This design was run with modified .lib files in place of the original ASAP7 PDK's. Gate delays, capacitances and power were changed (see the excerpt below), so these are not the results of the original ASAP7. The PDK's .lef, .gds and wire RC files are unchanged.

<file path="config.mk">
export PLATFORM = asap7
export DESIGN_NAME = fpa_operand_packer
export DESIGN_NICKNAME = d
export VERILOG_FILES = /design/src/rtl/fpa_pkg.sv /design/src/rtl/fpa_strobe_delay.sv /design/src/rtl/fpa_operand_packer.sv
export SDC_FILE = /design/constraint.sdc
export NUM_CORES = 1
export LEC_CHECK = 0
export ABC_CLOCK_PERIOD_IN_PS = 450
export BUFFER_PORTS_ARGS = -buffer_cell BUFx2_ASAP7_75t_R
export CORE_MARGIN = 1.2
export CORE_UTILIZATION = 55
export CORNER = TC
export DETAILED_ROUTE_END_ITERATION = 8
export GPL_TIMING_DRIVEN = 1
export PLACE_DENSITY_LB_ADDON = 0.3
export SKIP_LAST_GASP = 1
export SYNTH_ARGS = -nofsm -noshare
export SYNTH_HDL_FRONTEND = slang
export SYNTH_SLANG_ARGS = --single-unit
export TC_NLDM_LIB_FILES = /design/modified/asap7sc7p5t_AO_RVT_TT_nldm_211120.lib /design/modified/asap7sc7p5t_INVBUF_RVT_TT_nldm_220122.lib /design/modified/asap7sc7p5t_OA_RVT_TT_nldm_211120.lib /design/modified/asap7sc7p5t_SIMPLE_RVT_TT_nldm_211120.lib /design/modified/asap7sc7p5t_SEQ_RVT_TT_nldm_220123.lib
export TNS_END_PERCENT = 50
</file>
<file path="constraint.sdc">
# times in ps, capacitances in fF
create_clock -name clk -period 450 [get_ports clk]
set_clock_uncertainty 20 [all_clocks]
set_input_delay 0 -clock clk [delete_from_list [all_inputs] [get_ports clk]]
set_output_delay 0 -clock clk [all_outputs]
set_load 0.5 [all_outputs]
</file>
<file path="src/rtl/fpa_pkg.sv">
// Shared definitions for the floating-point adder operand packer.
// Frame layout is big-endian: A occupies the upper word of the 64-bit frame.
package fpa_pkg;

   localparam int FRAME_BYTES = 8;
   localparam int FRAME_W     = FRAME_BYTES * 8;
   localparam int IDX_W       = 3;
   localparam logic [IDX_W-1:0] LAST_IDX = IDX_W'(FRAME_BYTES - 1);

   localparam int OPND_W = 32;
   localparam int A_LSB  = 32;
   localparam int B_LSB  = 0;

   typedef enum logic [1:0] {
      IDLE,
      COLLECT,
      DROP
   } state_t;

endpackage

</file>
<file path="src/rtl/fpa_strobe_delay.sv">
// LATENCY-deep single-bit delay line.
// It clears asynchronously so that a reset cancels any in-flight pulse.
module fpa_strobe_delay #(
   parameter int LATENCY = 2
) (
   input  logic clk,
   input  logic rst,
   input  logic d,
   output logic q
);

   generate
      if (LATENCY == 1) begin : g_one
         always_ff @(posedge clk or posedge rst) begin
            if (rst) q <= 1'b0;
            else     q <= d;
         end
      end else begin : g_many
         logic [LATENCY-1:0] sr;
         always_ff @(posedge clk or posedge rst) begin
            if (rst) sr <= '0;
            else     sr <= {sr[LATENCY-2:0], d};
         end
         assign q = sr[LATENCY-1];
      end
   endgenerate

endmodule

</file>
<file path="src/rtl/fpa_operand_packer.sv">
// Assembles 8-byte frames into operand pairs A/B for the registered FP adder wrapper.
// Bad frames are counted and dropped; the operands are held until the next good frame arrives.
//
// state   | meaning
// IDLE    | no frame in progress, waiting for byte0
// COLLECT | bytes 1..7 of a frame being gathered into the shadow
// DROP    | over-long frame, discarding bytes until in_last
module fpa_operand_packer
   import fpa_pkg::*;
#(
   parameter int LATENCY = 2,
   parameter int ERR_W   = 8
) (
   input  logic              clk,
   input  logic              rst,
   input  logic              in_valid,
   input  logic [7:0]        in_data,
   input  logic              in_last,
   output logic [OPND_W-1:0] number_A,
   output logic [OPND_W-1:0] number_B,
   output logic              op_strobe,
   output logic              res_strobe,
   output logic              frame_err,
   output logic [ERR_W-1:0]  err_count,
   output logic              busy
);

   state_t             state, state_nxt;
   logic [IDX_W-1:0]   idx;
   logic [FRAME_W-9:0] shadow;
   logic [FRAME_W-1:0] frame;
   logic               store, load, err;

   always_ff @(posedge clk or posedge rst) begin
      if (rst) state <= IDLE;
      else     state <= state_nxt;
   end

   always_comb begin
      state_nxt = state;
      store     = 1'b0;
      load      = 1'b0;
      err       = 1'b0;
      case (state)
         IDLE: begin
            if (in_valid) begin
               if (in_last) begin
                  err = 1'b1;
               end else begin
                  store     = 1'b1;
                  state_nxt = COLLECT;
               end
            end
         end
         COLLECT: begin
            if (in_valid) begin
               if (idx == LAST_IDX) begin
                  if (in_last) begin
                     load      = 1'b1;
                     state_nxt = IDLE;
                  end else begin
                     err       = 1'b1;
                     state_nxt = DROP;
                  end
               end else if (in_last) begin
                  err       = 1'b1;
                  state_nxt = IDLE;
               end else begin
                  store = 1'b1;
               end
            end
         end
         DROP: begin
            if (in_valid && in_last) state_nxt = IDLE;
         end
         default: state_nxt = IDLE;
      endcase
   end

   // Byte7 bypasses the shadow so the operands can load on the same edge it arrives.
   assign frame = {shadow, in_data};

   always_ff @(posedge clk or posedge rst) begin
      if (rst) begin
         idx       <= '0;
         shadow    <= '0;
         number_A  <= '0;
         number_B  <= '0;
         op_strobe <= 1'b0;
         frame_err <= 1'b0;
         err_count <= '0;
      end else begin
         op_strobe <= load;
         frame_err <= err;
         if (store) begin
            idx    <= idx + 1'b1;
            shadow <= {shadow[FRAME_W-17:0], in_data};
         end else if (state_nxt != COLLECT) begin
            idx <= '0;
         end
         if (load) begin
            number_A <= frame[A_LSB +: OPND_W];
            number_B <= frame[B_LSB +: OPND_W];
         end
         if (err && (err_count != {ERR_W{1'b1}}))
            err_count <= err_count + 1'b1;
      end
   end

   assign busy = (state != IDLE);

   fpa_strobe_delay #(
      .LATENCY (LATENCY)
   ) u_res_delay (
      .clk (clk),
      .rst (rst),
      .d   (op_strobe),
      .q   (res_strobe)
   );

endmodule
</file>
<file path="asap7_excerpts/config.mk">
# From asap7/config.mk (excerpt)
# A value set with ?= is a default, which the design's own settings replace.
export DONT_USE_CELLS          = *x1p*_ASAP7* *xp*_ASAP7*
export DONT_USE_CELLS          += SDF* ICG*
export PLACE_DENSITY ?= 0.60
export MIN_ROUTING_LAYER       ?= M2
export MIN_CLK_ROUTING_LAYER   ?= M4
export MAX_ROUTING_LAYER       ?= M7
</file>
<file path="asap7_excerpts/tech.lef">
# From asap7/lef/asap7_tech_1x_201209.lef (excerpt)
LAYER M1
  TYPE ROUTING ;
  DIRECTION VERTICAL ;
  PITCH 0.036 ;
  WIDTH 0.018 ;
END M1
LAYER M2
  TYPE ROUTING ;
  DIRECTION HORIZONTAL ;
  WIDTH 0.018 ;
  PITCH 0.045 0.036 ;
END M2
LAYER M3
  TYPE ROUTING ;
  DIRECTION VERTICAL ;
  PITCH 0.036 ;
  WIDTH 0.018 ;
END M3
LAYER M4
  TYPE ROUTING ;
  DIRECTION HORIZONTAL ;
  PITCH 0.048 ;
  WIDTH 0.024 ;
END M4
LAYER M5
  TYPE ROUTING ;
  DIRECTION VERTICAL ;
  PITCH 0.048 ;
  WIDTH 0.024 ;
END M5
LAYER M6
  TYPE ROUTING ;
  DIRECTION HORIZONTAL ;
  PITCH 0.064 ;
  WIDTH 0.032 ;
END M6
LAYER M7
  TYPE ROUTING ;
  DIRECTION VERTICAL ;
  PITCH 0.064 ;
  WIDTH 0.032 ;
  TYPE ROUTING ;
  DIRECTION VERTICAL ;
END M7
# From asap7/lef/asap7sc7p5t_28_R_1x_220121a.lef (excerpt)
SITE asap7sc7p5t
  CLASS CORE ;
  SIZE 0.054 BY 0.270 ;
END asap7sc7p5t
</file>
<file path="asap7_excerpts/setRC.tcl">
# From asap7/setRC.tcl (excerpt)
# Resistance in kohm and capacitance in fF, per um of wire. Final timing uses extracted values instead.
set_layer_rc -layer M2 -resistance 4.62311E-02 -capacitance 1.84542E-01
set_layer_rc -layer M3 -resistance 3.63251E-02 -capacitance 1.53955E-01
set_layer_rc -layer M4 -resistance 2.03083E-02 -capacitance 1.89434E-01
set_layer_rc -layer M5 -resistance 1.93005E-02 -capacitance 1.71593E-01
set_layer_rc -layer M6 -resistance 1.18619E-02 -capacitance 1.76146E-01
set_layer_rc -layer M7 -resistance 1.25311E-02 -capacitance 1.47030E-01
set_wire_rc -signal -resistance 3.23151E-02 -capacitance 1.73323E-01
set_wire_rc -clock -resistance 5.13971E-02 -capacitance 1.44549E-01
</file>
<file path="asap7_excerpts/modified/cells.lib">
/* Modified .lib (not the original ASAP7 values) */
/* Excerpt of the modified library that the flow read. Cells: for some kinds of gate, the type with
   the most total area after synthesis (run 1). Some cells of the worst setup path after synthesis
   (run 1) are included. Delay tables are given for some arcs of that path, cut to the rows and
   columns near its slews and loads. The other tables are samples, cut to their first index points.
   All files have the units and conditions of the first. Everything else is left out. */
/* /design/modified/asap7sc7p5t_AO_RVT_TT_nldm_211120.lib (modified) */
library (asap7sc7p5t_AO_RVT_TT_nldm_211120) {
  delay_model : table_lookup;
  capacitive_load_unit (1,ff);
  leakage_power_unit : "1pW";
  time_unit : "1ps";
  voltage_unit : "1V";
  nom_voltage : 0.7;
  lu_table_template (delay_template_7x7_x1) {
    variable_1 : input_net_transition;
    variable_2 : total_output_net_capacitance;
  }
  cell (AOI21x1_ASAP7_75t_R) {
    area : 0.11664;
    leakage_power () {
      value : 76.1754;
    }
    pin (Y) {
      direction : output;
      function : "(!A1 * !B) + (!A2 * !B)";
      timing () {
        related_pin : "A1";
        timing_sense : negative_unate;
        timing_type : combinational;
        cell_rise (delay_template_7x7_x1) {
          index_1 ("5, 10");
          index_2 ("0.36, 0.72");
          values ( \
            "10.9379, 12.9834", \
            "12.6075, 14.6336" \
          );
        }
      }
    }
    pin (A1) {
      direction : input;
      capacitance : 0.767639;
    }
    pin (A2) {
      direction : input;
      capacitance : 0.664669;
    }
    pin (B) {
      direction : input;
      capacitance : 0.782715;
    }
  }
}
/* /design/modified/asap7sc7p5t_INVBUF_RVT_TT_nldm_220122.lib (modified) */
library (asap7sc7p5t_INVBUF_RVT_TT_nldm_211120) {
  lu_table_template (delay_template_7x7_x1) {
    variable_1 : input_net_transition;
    variable_2 : total_output_net_capacitance;
  }
  cell (BUFx12f_ASAP7_75t_R) {
    area : 0.26244;
    leakage_power () {
      value : 859.472;
    }
    pin (Y) {
      direction : output;
      function : "A";
      timing () {
        related_pin : "A";
        timing_sense : positive_unate;
        timing_type : combinational;
        cell_rise (delay_template_7x7_x1) {
          index_1 ("10, 20, 40");
          index_2 ("5.76, 11.52, 23.04");
          values ( \
            "19.5051, 22.479, 27.6558", \
            "23.2231, 26.1827, 31.3631", \
            "28.8213, 31.8578, 37.1429" \
          );
        }
      }
    }
    pin (A) {
      direction : input;
      capacitance : 2.20231;
    }
  }
  cell (INVx1_ASAP7_75t_R) {
    area : 0.04374;
    leakage_power () {
      value : 59.8558;
    }
    pin (Y) {
      direction : output;
      function : "!A";
    }
    pin (A) {
      direction : input;
      capacitance : 0.613729;
    }
  }
  cell (INVx3_ASAP7_75t_R) {
    area : 0.0729;
    pin (Y) {
      direction : output;
      function : "!A";
      timing () {
        related_pin : "A";
        timing_sense : negative_unate;
        timing_type : combinational;
        cell_rise (delay_template_7x7_x1) {
          index_1 ("10, 20, 40");
          index_2 ("1.44, 2.88, 5.76, 11.52");
          values ( \
            "7.56134, 9.77755, 13.7292, 21.5953", \
            "10.0388, 12.9916, 17.6036, 25.4258", \
            "13.3602, 17.595, 23.9005, 33.2702" \
          );
        }
      }
    }
    pin (A) {
      direction : input;
      capacitance : 1.74919;
    }
  }
}
/* /design/modified/asap7sc7p5t_OA_RVT_TT_nldm_211120.lib (modified) */
library (asap7sc7p5t_OA_RVT_TT_nldm_211120) {
  lu_table_template (delay_template_7x7_x1) {
    variable_1 : input_net_transition;
    variable_2 : total_output_net_capacitance;
  }
  power_lut_template (power_template_7x7_x1) {
    variable_1 : input_transition_time;
    variable_2 : total_output_net_capacitance;
  }
  cell (OA21x2_ASAP7_75t_R) {
    area : 0.10206;
    leakage_power () {
      value : 160.04;
    }
    pin (Y) {
      direction : output;
      function : "(A1 * B) + (A2 * B)";
      timing () {
        related_pin : "A2";
        timing_sense : positive_unate;
        timing_type : combinational;
        cell_rise (delay_template_7x7_x1) {
          index_1 ("10, 20");
          index_2 ("1.44, 2.88");
          values ( \
            "24.1548, 28.196", \
            "27.5896, 31.6678" \
          );
        }
      }
      internal_power () {
        related_pin : "B";
        when : "(!A1 * A2)";
        rise_power (power_template_7x7_x1) {
          index_1 ("5, 10, 20");
          index_2 ("1.44, 2.88, 5.76");
          values ( \
            "0.205958, 0.215911, 0.226009", \
            "0.201568, 0.21122, 0.221576", \
            "0.196606, 0.201074, 0.212322" \
          );
        }
      }
    }
    pin (A1) {
      direction : input;
      capacitance : 0.443747;
    }
    pin (A2) {
      direction : input;
      capacitance : 0.467913;
    }
    pin (B) {
      direction : input;
      capacitance : 0.458123;
    }
  }
}
/* /design/modified/asap7sc7p5t_SIMPLE_RVT_TT_nldm_211120.lib (modified) */
library (asap7sc7p5t_SIMPLE_RVT_TT_nldm_211120) {
  lu_table_template (delay_template_7x7_x1) {
    variable_1 : input_net_transition;
    variable_2 : total_output_net_capacitance;
  }
  power_lut_template (power_template_7x7_x1) {
    variable_1 : input_transition_time;
    variable_2 : total_output_net_capacitance;
  }
  cell (AND2x2_ASAP7_75t_R) {
    area : 0.08748;
    leakage_power () {
      value : 148.288;
    }
    pin (Y) {
      direction : output;
      function : "(A * B)";
      timing () {
        related_pin : "A";
        timing_sense : positive_unate;
        timing_type : combinational;
        cell_rise (delay_template_7x7_x1) {
          index_1 ("5, 10");
          index_2 ("1.44, 2.88, 5.76");
          values ( \
            "22.7611, 26.9582, 34.2503", \
            "24.1799, 28.3643, 35.6845" \
          );
        }
      }
    }
    pin (A) {
      direction : input;
      capacitance : 0.425327;
    }
    pin (B) {
      direction : input;
      capacitance : 0.463163;
    }
  }
  cell (NAND2x1_ASAP7_75t_R) {
    area : 0.08748;
    leakage_power () {
      value : 72.9884;
    }
    pin (Y) {
      direction : output;
      function : "(!A) + (!B)";
      timing () {
        related_pin : "A";
        timing_sense : negative_unate;
        timing_type : combinational;
        cell_rise (delay_template_7x7_x1) {
          index_1 ("5, 10, 20");
          index_2 ("0.72, 1.44");
          values ( \
            "9.75447, 12.5408", \
            "11.3669, 14.2448", \
            "14.8057, 17.6292" \
          );
        }
      }
      internal_power () {
        related_pin : "B";
        rise_power (power_template_7x7_x1) {
          index_1 ("5, 10");
          index_2 ("0.72, 1.44, 2.88");
          values ( \
            "0.224918, 0.233865, 0.241112", \
            "0.21607, 0.22308, 0.231188" \
          );
        }
      }
    }
    pin (A) {
      direction : input;
      capacitance : 0.881263;
    }
    pin (B) {
      direction : input;
      capacitance : 0.881395;
    }
  }
  cell (NOR2x1_ASAP7_75t_R) {
    area : 0.08748;
    leakage_power () {
      value : 46.7758;
    }
    pin (Y) {
      direction : output;
      function : "(!A * !B)";
      timing () {
        related_pin : "A";
        timing_sense : negative_unate;
        timing_type : combinational;
        cell_rise (delay_template_7x7_x1) {
          index_1 ("5, 10, 20");
          index_2 ("0.72, 1.44, 2.88");
          values ( \
            "7.12204, 9.27502, 13.5164", \
            "8.27587, 10.4459, 14.7093", \
            "10.1078, 12.5224, 16.8088" \
          );
        }
      }
    }
    pin (A) {
      direction : input;
      capacitance : 0.871183;
    }
    pin (B) {
      direction : input;
      capacitance : 0.884947;
    }
  }
  cell (OR2x2_ASAP7_75t_R) {
    area : 0.08748;
    leakage_power () {
      value : 118.647;
    }
    pin (Y) {
      direction : output;
      function : "(A) + (B)";
    }
    pin (A) {
      direction : input;
      capacitance : 0.461112;
    }
    pin (B) {
      direction : input;
      capacitance : 0.473895;
    }
  }
  cell (OR3x2_ASAP7_75t_R) {
    area : 0.10206;
    pin (Y) {
      direction : output;
      function : "(A) + (B) + (C)";
      timing () {
        related_pin : "B";
        timing_sense : positive_unate;
        timing_type : combinational;
        cell_fall (delay_template_7x7_x1) {
          index_1 ("20, 40");
          index_2 ("1.44, 2.88, 5.76, 11.52");
          values ( \
            "30.6128, 33.9756, 39.3468, 48.3057", \
            "34.5736, 37.9027, 43.2662, 52.1808" \
          );
        }
      }
    }
    pin (A) {
      direction : input;
      capacitance : 0.538229;
    }
    pin (B) {
      direction : input;
      capacitance : 0.501512;
    }
    pin (C) {
      direction : input;
      capacitance : 0.528228;
    }
  }
  cell (OR4x1_ASAP7_75t_R) {
    area : 0.10206;
    pin (Y) {
      direction : output;
      function : "(A) + (B) + (C) + (D)";
      timing () {
        related_pin : "B";
        timing_sense : positive_unate;
        timing_type : combinational;
        cell_fall (delay_template_7x7_x1) {
          index_1 ("20, 40");
          index_2 ("2.88, 5.76");
          values ( \
            "39.0409, 47.9876", \
            "42.8215, 51.7582" \
          );
        }
      }
    }
    pin (A) {
      direction : input;
      capacitance : 0.542519;
    }
    pin (B) {
      direction : input;
      capacitance : 0.502188;
    }
    pin (C) {
      direction : input;
      capacitance : 0.498477;
    }
    pin (D) {
      direction : input;
      capacitance : 0.516181;
    }
  }
  cell (TIEHIx1_ASAP7_75t_R) {
    area : 0.04374;
    leakage_power () {
      value : 0.727771;
    }
    pin (H) {
      direction : output;
      function : "1";
    }
  }
  cell (XNOR2x2_ASAP7_75t_R) {
    area : 0.16038;
    leakage_power () {
      value : 137.191;
    }
    pin (Y) {
      direction : output;
      function : "(A * B) + (!A * !B)";
      timing () {
        related_pin : "A";
        timing_sense : positive_unate;
        timing_type : combinational;
        when : "B";
        cell_rise (delay_template_7x7_x1) {
          index_1 ("5, 10, 20");
          index_2 ("1.44, 2.88");
          values ( \
            "23.4613, 27.4207", \
            "24.6983, 28.6572", \
            "27.1069, 31.0527" \
          );
        }
      }
    }
    pin (A) {
      direction : input;
      capacitance : 0.797577;
    }
    pin (B) {
      direction : input;
      capacitance : 0.771085;
    }
  }
}
/* /design/modified/asap7sc7p5t_SEQ_RVT_TT_nldm_220123.lib (modified) */
library (asap7sc7p5t_SEQ_RVT_TT_nldm_220123) {
  lu_table_template (delay_template_7x7) {
    variable_1 : input_net_transition;
    variable_2 : total_output_net_capacitance;
  }
  power_lut_template (passive_power_template_7x1) {
    variable_1 : input_transition_time;
  }
  cell (DFFASRHQNx1_ASAP7_75t_R) {
    area : 0.37908;
    leakage_power () {
      value : 167.362;
    }
    pin (QN) {
      direction : output;
      function : "IQN";
      timing () {
        related_pin : "CLK";
        timing_sense : non_unate;
        timing_type : rising_edge;
        cell_fall (delay_template_7x7) {
          index_1 ("5, 10, 20");
          index_2 ("0.72, 1.44, 2.88");
          values ( \
            "44.992, 49.9944, 57.8058", \
            "46.4639, 51.4778, 59.293", \
            "49.3513, 54.3665, 62.1833" \
          );
        }
      }
    }
    pin (CLK) {
      direction : input;
      capacitance : 0.439754;
      internal_power () {
        when : "(!D * !RESETN * !SETN * !QN)";
        rise_power (passive_power_template_7x1) {
          index_1 ("5, 10, 20");
          values ( \
            "0.371149, 0.36711, 0.360327" \
          );
        }
      }
    }
    pin (D) {
      direction : input;
      capacitance : 0.533595;
    }
    pin (RESETN) {
      direction : input;
      capacitance : 0.7028;
    }
    pin (SETN) {
      direction : input;
      capacitance : 1.02548;
    }
    ff (IQN,IQNN) {
      clear : "!SETN";
      clocked_on : "CLK";
      next_state : "!D";
      preset : "!RESETN";
    }
  }
}
</file>
(results with the modified .lib)
* The excerpt's cells in the synthesized netlist (run 1)
** Cells by type
- DFFASRHQNx1 :: number 137, total area 51.934 µm²
- OA21x2 :: number 77, total area 7.859 µm²
- NAND2x1 :: number 68, total area 5.949 µm²
- AOI21x1 :: number 48, total area 5.599 µm²
- AND2x2 :: number 50, total area 4.374 µm²
- INVx1 :: number 84, total area 3.674 µm²
- BUFx12f :: number 5, total area 1.312 µm²
- XNOR2x2 :: number 5, total area 0.802 µm²
- OR2x2 :: number 9, total area 0.787 µm²
- NOR2x1 :: number 4, total area 0.350 µm²
- OR4x1 :: number 3, total area 0.306 µm²
- OR3x2 :: number 1, total area 0.102 µm²
- INVx3 :: number 1, total area 0.073 µm²
- TIEHIx1 :: number 1, total area 0.044 µm²
- other types (11) :: number 43, total area 4.068 µm²
- all cells :: number 536, total area 87.232 µm²

* Cell delays on the worst setup path before layout (run 1)
OpenSTA, ideal clock, no wires.
** Launch
- Path type :: register to register
- Launch clock arrival :: 0.0 ps
** Arc by arc
- DFFASRHQNx1 :: arc CLK->QN, edges rise->fall, slew at the input 0.0 ps, fanout 4, load capacitance 2.54 fF, cell delay 54.5 ps, output arrival 54.5 ps
- OR4x1 :: arc B->Y, edges fall->fall, slew at the input 30.7 ps, fanout 5, load capacitance 3.03 fF, cell delay 41.5 ps, output arrival 96.0 ps
- OR3x2 :: arc B->Y, edges fall->fall, slew at the input 24.1 ps, fanout 9, load capacitance 5.53 fF, cell delay 39.7 ps, output arrival 135.7 ps
- INVx3 :: arc A->Y, edges fall->rise, slew at the input 23.1 ps, fanout 4, load capacitance 3.89 fF, cell delay 15.4 ps, output arrival 151.1 ps
- BUFx12f :: arc A->Y, edges rise->rise, slew at the input 17.8 ps, fanout 10, load capacitance 15.34 fF, cell delay 27.1 ps, output arrival 178.2 ps
- BUFx6f :: arc A->Y, edges rise->rise, slew at the input 19.7 ps, fanout 10, load capacitance 4.67 fF, cell delay 24.3 ps, output arrival 202.5 ps
- OA21x2 :: arc A2->Y, edges rise->rise, slew at the input 13.1 ps, fanout 1, load capacitance 0.53 fF, cell delay 22.7 ps, output arrival 225.2 ps
** End of the path
- Data arrival time :: 225.2 ps
- Required time :: 413.7 ps
- Slack :: 188.6 ps

(results with the modified .lib)
==> results of run 1 <==
## cells by family after synthesis
kind of cell              Yosys count
xor gates and xnor gates            5
buffers and inverters             114
DFF                               137
and+or+nand+nor                   146
other                               1
AOI/OAI and AO/OA                 133
## routing by layer
| layer | up-vias | global-route usage, % | routed length [um] |
|---|---|---|---|
| M1 | 2103 | - | - |
| M2 | 3118 | 20.06 | 589 |
| M3 | 344 | 18.84 | 838 |
| M4 | 56 | 3.047 | 143 |
| M5 | 0 | 2.087 | 32 |
| M6 | 0 | 0 | 0 |
| M7 | - | 0 | 0 |
## power by group
| part | switching, mW | leakage, nW | internal (mW) | total (mW) |
|---|---|---|---|---|
| registers | 0.0397 | 14.0 | 0.483 | 0.522 |
| clock network | 0.129 | 6.60 | 0.187 | 0.316 |
| logic | 0.0558 | 43.8 | 0.0850 | 0.141 |
| total | 0.225 | 64.4 | 0.754 | 0.979 |
## worst min-delay path by stage
stage / slack, ps / to / cells after the start / start
2_1_floorplan: -6 / shadow[0] / 1 / in_data[0]
3_3_place_gp: 15 / shadow[1] / 2 / in_data[1]
3_5_place_dp: 15 / shadow[4] / 2 / in_data[4]
4_1_cts: 1 / idx[0] / 7 / rst
5_1_grt: 0.9 / number_A[25] / 7 / rst
6_report: 2 / number_A[25] / 7 / rst
## state kept, by name, summed over array words and instances, names as in the netlist
signal,flops
number_A,32
number_B,32
op_strobe,1
err_count,8
frame_err,1
state,2
shadow,56
idx,3
u_res_delay.g_many.sr,2
## stage by stage
| step | hold WS, ps | util, % | cells |
|---|---|---|---|
| 2_1_floorplan | -5.962 | - | 672 |
| 4_1_cts | 1.196 | 70.28 | 931 |
| 3_5_place_dp | 15.26 | 63.97 | 828 |
| 6_report | 2.103 | 70.28 | 931 |
| 5_1_grt | 0.9349 | 70.28 | 931 |
| 3_3_place_gp | 15.09 | 63.97 | 828 |
## area by class of cell
cell class	count	area [sq um]
clock buffers	23	3.980
inverters	85	3.791
flip-flops and latches	137	51.93
repair buffers	164	12.38
fillers	777	46.25
tie cells	137	5.992
clock inverters	9	0.5540
multi-input cells	284	28.04
well taps	92	2.683
## timing repair
action                                 4_1_cts  5_1_grt
endpoints found under the hold margin      195        0
setup buffers                                0        0
hold buffers                                71        0
## cells in the mapped netlist
cell         count
OAI21x1          3
OR3x2            1
BUFx12f          5
AO21x1           4
BUFx2           16
AND3x1           4
AND2x2          50
TIEHIx1          1
OR3x1            4
NAND3x1          1
NOR2x1           4
INVx3            1
AO32x1           1
AOI21x1         48
OR2x2            9
OR5x1            1
NAND2x1         68
OR4x1            3
AND4x2           1
BUFx6f           5
OA21x2          77
INVx1           84
XNOR2x2          5
BUFx3            3
DFFASRHQNx1    137
## worst max-delay path: stages (launching register included)
cell,delay (ps)
DFFASRHQNx1,62
OR4x1,44
OR3x2,43
INVx3,42
BUFx3,64
OA21x2,37
==> results.cfg, run 1 <==
[outcome]
status = finished clean

[routing]
drt-total-wl_um = 1603
drc = 0
vias = 5621
routed_via_density = 6.038
ant_nets = 0
wl_per_cell_um = 1.722
first_iter_violations = 135
dr.pass1.iters = 4

[timing]
finalHoldViolCount = 0
max_freq_ghz = 2.931
maxSlewViolCount = 0
fin_ws_ps = 108.8
worst-slew-pin-transition_ps = 265.9
slew_headroom_pct = 16.92
period_minus_slack_ps = 341.2
post-route-period-util_pct = 75.83
setup_viol = 0
fin_setup_tns_ps = 0
rsz0062_at_grt = no

[cts]
insertion_delay_ps = 95
htreeDepth = 4
cts.clk_slew.worst_paths_ps = 16
cts_tree = built
cts.sinks = 137
cts_buffers = 17
cts_root_buf = BUFx4
clockBufferDepth = 2

[layout]
nets = 838
layout_common_cells = BUFx2 (159), DFFASRHQNx1 (137), TIEHIx1 (137)
layout-drive-gt1-share_pct = 40.64
final_common_cell = BUFx2
final_area_sq_um = 109.4
area_growth_pct = 25.36
antenna_cells = 0

[global_routing]
grt_max_degree = 108
grt_pass1_vias = 5427
grt_pass1_wl_um = 2644
grtUsageTotal_pct = 9.012
grt_overflow = 0

[placed_design]
placed_area_sq_um = 99.54
dp_hpwl_um = 1046
place_ws_ps = 121.1
numPortBuffers = 87
gp_congestion = 0.5376

[setup_path]
cp-end-kind = register
worstSetupPathType = reg -> reg
r2r.worst_path.cells = 5
cp_max_fo = 29
cp.arrival_ps = 397
critical_path.startpoint = state[0]
worst-endpoint-required_ps = 506
crit_path_end = number_A[17]
rr_endpoint = number_A[17]
worst-r2r-setup-slack_ps = 109
reg2reg_from = state[0]
crit_path_start_kind = register

[floorplanning]
core_sq_um = 155.6
fp.dieW_um = 14.99
rows = 46
io_pins = 88
die_h_um = 14.99
die_area_sq_um = 224.8
initial_core_util_pct = 56.06

[yosys]
mappedNetlistArea_sq_um = 87.23
synth_fa_ha_area_share_pct = 0
synth_comb_area_leader = compound AO/OA/AOI/OAI gates
ys_ff_latch = 137
synth_cell_types = 25
ys_top_cells_by_area = DFFASRHQNx1 (60%), OA21x2 (9.0%), NAND2x1 (6.8%), AOI21x1 (6.4%), AND2x2 (5.0%)
ys_warn_count = 1
synth_top_area_share_pct = 59.54
ys_seq_area_share_pct = 59.54
synthCells = 536
avgSynthCellArea_sq_um = 0.1627
yosys.area_share.simple_pct = 14.86
synth_compound_area_share_pct = 16.36
synth-xor-area-share_pct = 0.9193
yosys.area.top_type = DFFASRHQNx1

[pwr]
p_leak_nw = 64.39
power.total_uw = 979.3
ir_drop_v = 0.002747
powerDensity_mw_per_mm2 = 8955

[min_path]
hp-class = in -> async

[flow_run]
maxCapViolCount = 0
Note: power is estimated with default switching activity, not from simulation.
==> run 2: changes to the inputs <==
- ABC_CLOCK_PERIOD_IN_PS: 450 -> 310
- CORE_UTILIZATION: 55 -> 52
- clock period: 450 -> 310 ps (I/O delays scaled with it)
(results with the modified .lib)
==> results.cfg, run 2 (synthesis results as in run 1) <==
[pwr]
ir_drop_v = 0.005186
seqPwrFrac_pct = 50.1
switchingPower_uw = 339.0
p_int_mw = 1.172
combPwrFrac_pct = 13.4
p_leak_nw = 66.78
p_clk_share_pct = 36.4
swShare_pct = 22.44
power.total_mw = 1.511
powerDensity_mw_per_mm2 = 13670

[placed_design]
placed_area_sq_um = 100.3
dp_hpwl_um = 1052
numPortBuffers = 87
gp_congestion = 0.5551

[routing]
ant_nets = 0
first_iter_violations = 112
wl_m2_um = 559
drt-total-wl_um = 1566
wl_m3_um = 806
vias = 5532
m4WireLength_um = 162
dr.pass1.iters = 3
routed_via_density = 5.936
drc = 0
wl_per_cell_um = 1.680

[timing]
setup_viol = 0
period_minus_slack_ps = 299.3
finalHoldViolCount = 0
fin_setup_tns_ps = 0
worst-slew-pin-transition_ps = 246.8
slew_headroom_pct = 22.87
post-route-period-util_pct = 96.54
rsz0062_at_grt = no
maxSlewViolCount = 0
max_freq_ghz = 3.341

[flow_run]
maxCapViolCount = 0

[global_routing]
grtUsageTotal_pct = 8.722
grt_pass1_wl_um = 2611
grt_pass1_vias = 5400
grt_overflow = 0
grt_max_degree = 51

[setup_path]
cp-end-kind = register
reg2reg_from = state[0]
r2r.worst_path.cells = 5
cp_max_fo = 20
crit_path_start_kind = register
worst-r2r-setup-slack_ps = 11
rr_endpoint = number_B[3]
worst-endpoint-required_ps = 367
worstSetupPathType = reg -> reg
cp.arrival_ps = 356

[layout]
seq_area_sq_um = 51.93
layout_common_cells = BUFx2 (153), DFFASRHQNx1 (137), TIEHIx1 (137)
area_growth_pct = 26.68
nets = 837
largest_reg_flops = 56
fill_cells = 802
fin_util_pct = 67.47
layout-drive-gt1-share_pct = 40.57
top_register = shadow
final_area_sq_um = 110.5
antenna_cells = 0
multi_input_area_sq_um = 28.04
final_common_cell = BUFx2
largestRegisters = shadow: 56 flops, number_A: 32 flops, number_B: 32 flops

[floorplanning]
die_area_sq_um = 235.7
rows = 47
die_h_um = 15.35
fp.dieW_um = 15.35
core_sq_um = 163.8
io_pins = 88
initial_core_util_pct = 53.26

[cts]
cts_root_buf = BUFx4
ctsResizeCount = 0
insertion_delay_ps = 95
post-cts-setup-buffers = 0
cts.sinks = 137
holdBufCountCts = 64
cts_buffers = 17
clockBufferDepth = 2
cts.clk_slew.worst_paths_ps = 17
cts_tree = built
htreeDepth = 4

[min_path]
hp-class = in -> async

[outcome]
status = finished clean
==> run 2: changes by cell type in the layout (fill, tap and decap cells not counted) <==
cell / delta
INVx3: +2
BUFx6f: +3
BUFx3: +3
BUFx16f: +4
INVx2: -5
BUFx8: -1
INVx5: +1
BUFx2: -6
BUFx4f: -2
==> run 2: per-stage QoR <==
| stage | cells | hold slack, ps | worst slack, ps |
|---|---|---|---|
| 6_report | 932 | 3.939 | 10.73 |
| 5_1_grt | 932 | 1.964 | 3.078 |
| 4_1_cts | 932 | 1.007 | 13.73 |
| 3_5_place_dp | 836 | 15.27 | 19.33 |
| 3_3_place_gp | 836 | 14.78 | 25.01 |
| 2_1_floorplan | 672 | -5.962 | 48.58 |
==> run 2: metal layers <==
layer	GRT usage, %	up-vias	part of all wire [%]
M1	-	2101	-
M2	18.77	3068	36
M3	17.83	301	51
M4	3.919	62	10
M5	2.264	0	2.4
M6	0	0	0
M7	0	-	0
==> run 2: worst max path at each step <==
| stage | endpoint | start | cells after the start |
|---|---|---|---|
| 2_1_floorplan | number_B[0] | state[0] | 6 |
| 3_3_place_gp | number_B[0] | idx[0] | 5 |
| 3_5_place_dp | number_B[10] | state[0] | 5 |
| 4_1_cts | number_B[15] | idx[0] | 5 |
| 5_1_grt | number_B[4] | idx[0] | 5 |
| 6_report | number_B[3] | state[0] | 5 |
==> run 2: layout make-up <==
type                    instances  area share (%)
clock buffers                  25           4.552
clock inverters                 7          0.4618
inverters                      85           3.431
multi-input cells             284           25.37
flip-flops and latches        137           47.00
well taps                      94           2.481
tie cells                     137           5.423
repair buffers                163           11.28
==> run 2: power groups by stage <==
stage               clock network (mW)  logic (mW)  registers, mW
floorplan                            0       0.146          0.761
global placement                     0       0.185          0.771
detailed placement                   0       0.188          0.772
CTS                              0.554       0.203          0.758
global route                     0.572       0.215          0.762
finish                           0.551       0.203          0.758
==> run 2: critical path: stages, from the launching register on <==
cell	delay, ps
DFFASRHQNx1	62
OR4x1	45
OR3x2	44
INVx3	23
BUFx3	46
OA21x2	36
==> run 3: changes to the inputs <==
- ABC_CLOCK_PERIOD_IN_PS: 310 -> 334
- CORE_UTILIZATION: 52 -> 55
- CTS_CLUSTER_DIAMETER: default -> 15
- clock period: 310 -> 334 ps (I/O delays scaled with it)
(results with the modified .lib)
==> results.cfg, run 3 (synthesis results as in run 1) <==
[setup_path]
cp-end-kind = register
crit_path_start_kind = register
max_stage_delay_ps = 61
critical_path.startpoint = idx[0]
worst-endpoint-required_ps = 391
critPathBufInv = 3
cp_max_fo = 19
reg2reg_from = idx[0]
worst-r2r-setup-slack_ps = 22
worstSetupPathType = reg -> reg
cp.arrival_ps = 369
critical-path-top-delay-family = simple AND/OR/NAND/NOR gates
rr_endpoint = number_B[5]
path_cells = OR4x1 > OR3x2 > INVx3 > BUFx3 > OA21x2 > BUFx2
slowest_stage = DFFASRHQNx1
r2r.worst_path.cells = 6

[global_routing]
use_m3_pct = 19.13
groute.layer.m2.usage_pct = 19.51
grt_pass1_wl_um = 2649
grt_use_m4_pct = 3.604
grt.busiest_layer = M2
grt_max_degree = 66
grt_overflow = 0
grt_pass1_vias = 5474
grtUsageTotal_pct = 9.056

[timing]
slew_headroom_pct = 68.29
finalHoldViolCount = 0
worst-slew-pin-transition_ps = 101.5
maxSlewViolCount = 0
fin_ws_ps = 22.27
post-route-period-util_pct = 93.33
setup_viol = 0
rsz0062_at_grt = no
fin_setup_tns_ps = 0
holdWs_ps = 0.9203
max_freq_ghz = 3.208
period_minus_slack_ps = 311.7

[placed_design]
place_ws_ps = 53.07
placed_area_sq_um = 100.4
gp_congestion = 0.5467
numPortBuffers = 87
dpl.cell_count = 835
dp_hpwl_um = 1078

[layout]
final_area_sq_um = 111.1
layout_common_cells = BUFx2 (159), DFFASRHQNx1 (137), TIEHIx1 (137)
layout-drive-gt1-share_pct = 41.20
top_register = shadow
multi_input_area_sq_um = 28.04
largest_reg_flops = 56
nets = 846
fill_cells = 760
seq_area_sq_um = 51.93
final_cells = 939
largestRegisters = shadow: 56 flops, number_A: 32 flops, number_B: 32 flops
fin_util_pct = 71.39
area_growth_pct = 27.34
final_common_cell = BUFx2
antenna_cells = 0

[cts]
holdBufCountCts = 72
cts_buffers = 17
cts_tree = built
cts_root_buf = BUFx4
cts.sinks = 137
post-cts-setup-buffers = 0
insertion_delay_ps = 96
htreeDepth = 4
cts.clk_slew.worst_paths_ps = 18
clockBufferDepth = 2

[routing]
dr.pass1.iters = 4
vias = 5616
drc = 0
wl_m3_um = 852
routed_via_density = 5.981
wl_per_cell_um = 1.712
wl_m2_um = 571
ant_nets = 0
drt-total-wl_um = 1608
first_iter_violations = 82
m4WireLength_um = 150

[floorplanning]
initial_core_util_pct = 56.06
fp.dieW_um = 14.99
core_sq_um = 155.6
rows = 46
die_h_um = 14.99
io_pins = 88
die_area_sq_um = 224.8

[pwr]
p_leak_nw = 67.73
ir_drop_v = 0.004441
power.total_mw = 1.389
powerDensity_mw_per_mm2 = 12500

[flow_run]
maxCapViolCount = 0

[min_path]
hp-class = in -> async

[outcome]
status = finished clean
==> run 3: area by class of cell <==
| type | instances | area share [%] |
|---|---|---|
| Sequential cell | 137 | 46.75 |
| Multi-Input combinational cell | 284 | 25.24 |
| Timing Repair Buffer | 172 | 11.97 |
| Tie cell | 137 | 5.394 |
| Clock buffer | 24 | 4.279 |
| Inverter | 85 | 3.413 |
| Tap cell | 92 | 2.415 |
| Clock inverter | 8 | 0.5381 |
==> run 3: metal layers <==
| layer | up-vias | share of wire [%] |
|---|---|---|
| M7 | - | 0 |
| M6 | 0 | 0 |
| M5 | 0 | 2.1 |
| M4 | 57 | 9.3 |
| M3 | 321 | 53 |
| M2 | 3119 | 36 |
| M1 | 2119 | - |
==> run 3: where the power goes <==
part           leakage (nW)  switching (mW)  internal [mW]
sequential             14.0          0.0539          0.650
clock                  8.14           0.187          0.308
combinational          45.6          0.0748          0.116
==> run 3: how the worst max path moves through the flow <==
stage,depth (start not counted),slack [ps],end
after CTS,6,30,number_B[6]
final,6,22,number_B[5]
after detailed placement,5,53,number_A[18]
after global routing,6,16,number_B[5]
after global placement,5,59,number_A[14]
after floorplan,6,73,number_B[0]
==> run 3: tightest hold or removal path: cells and delay by family <==
kind	cells	cell delay, ps
buf+inv	7	141
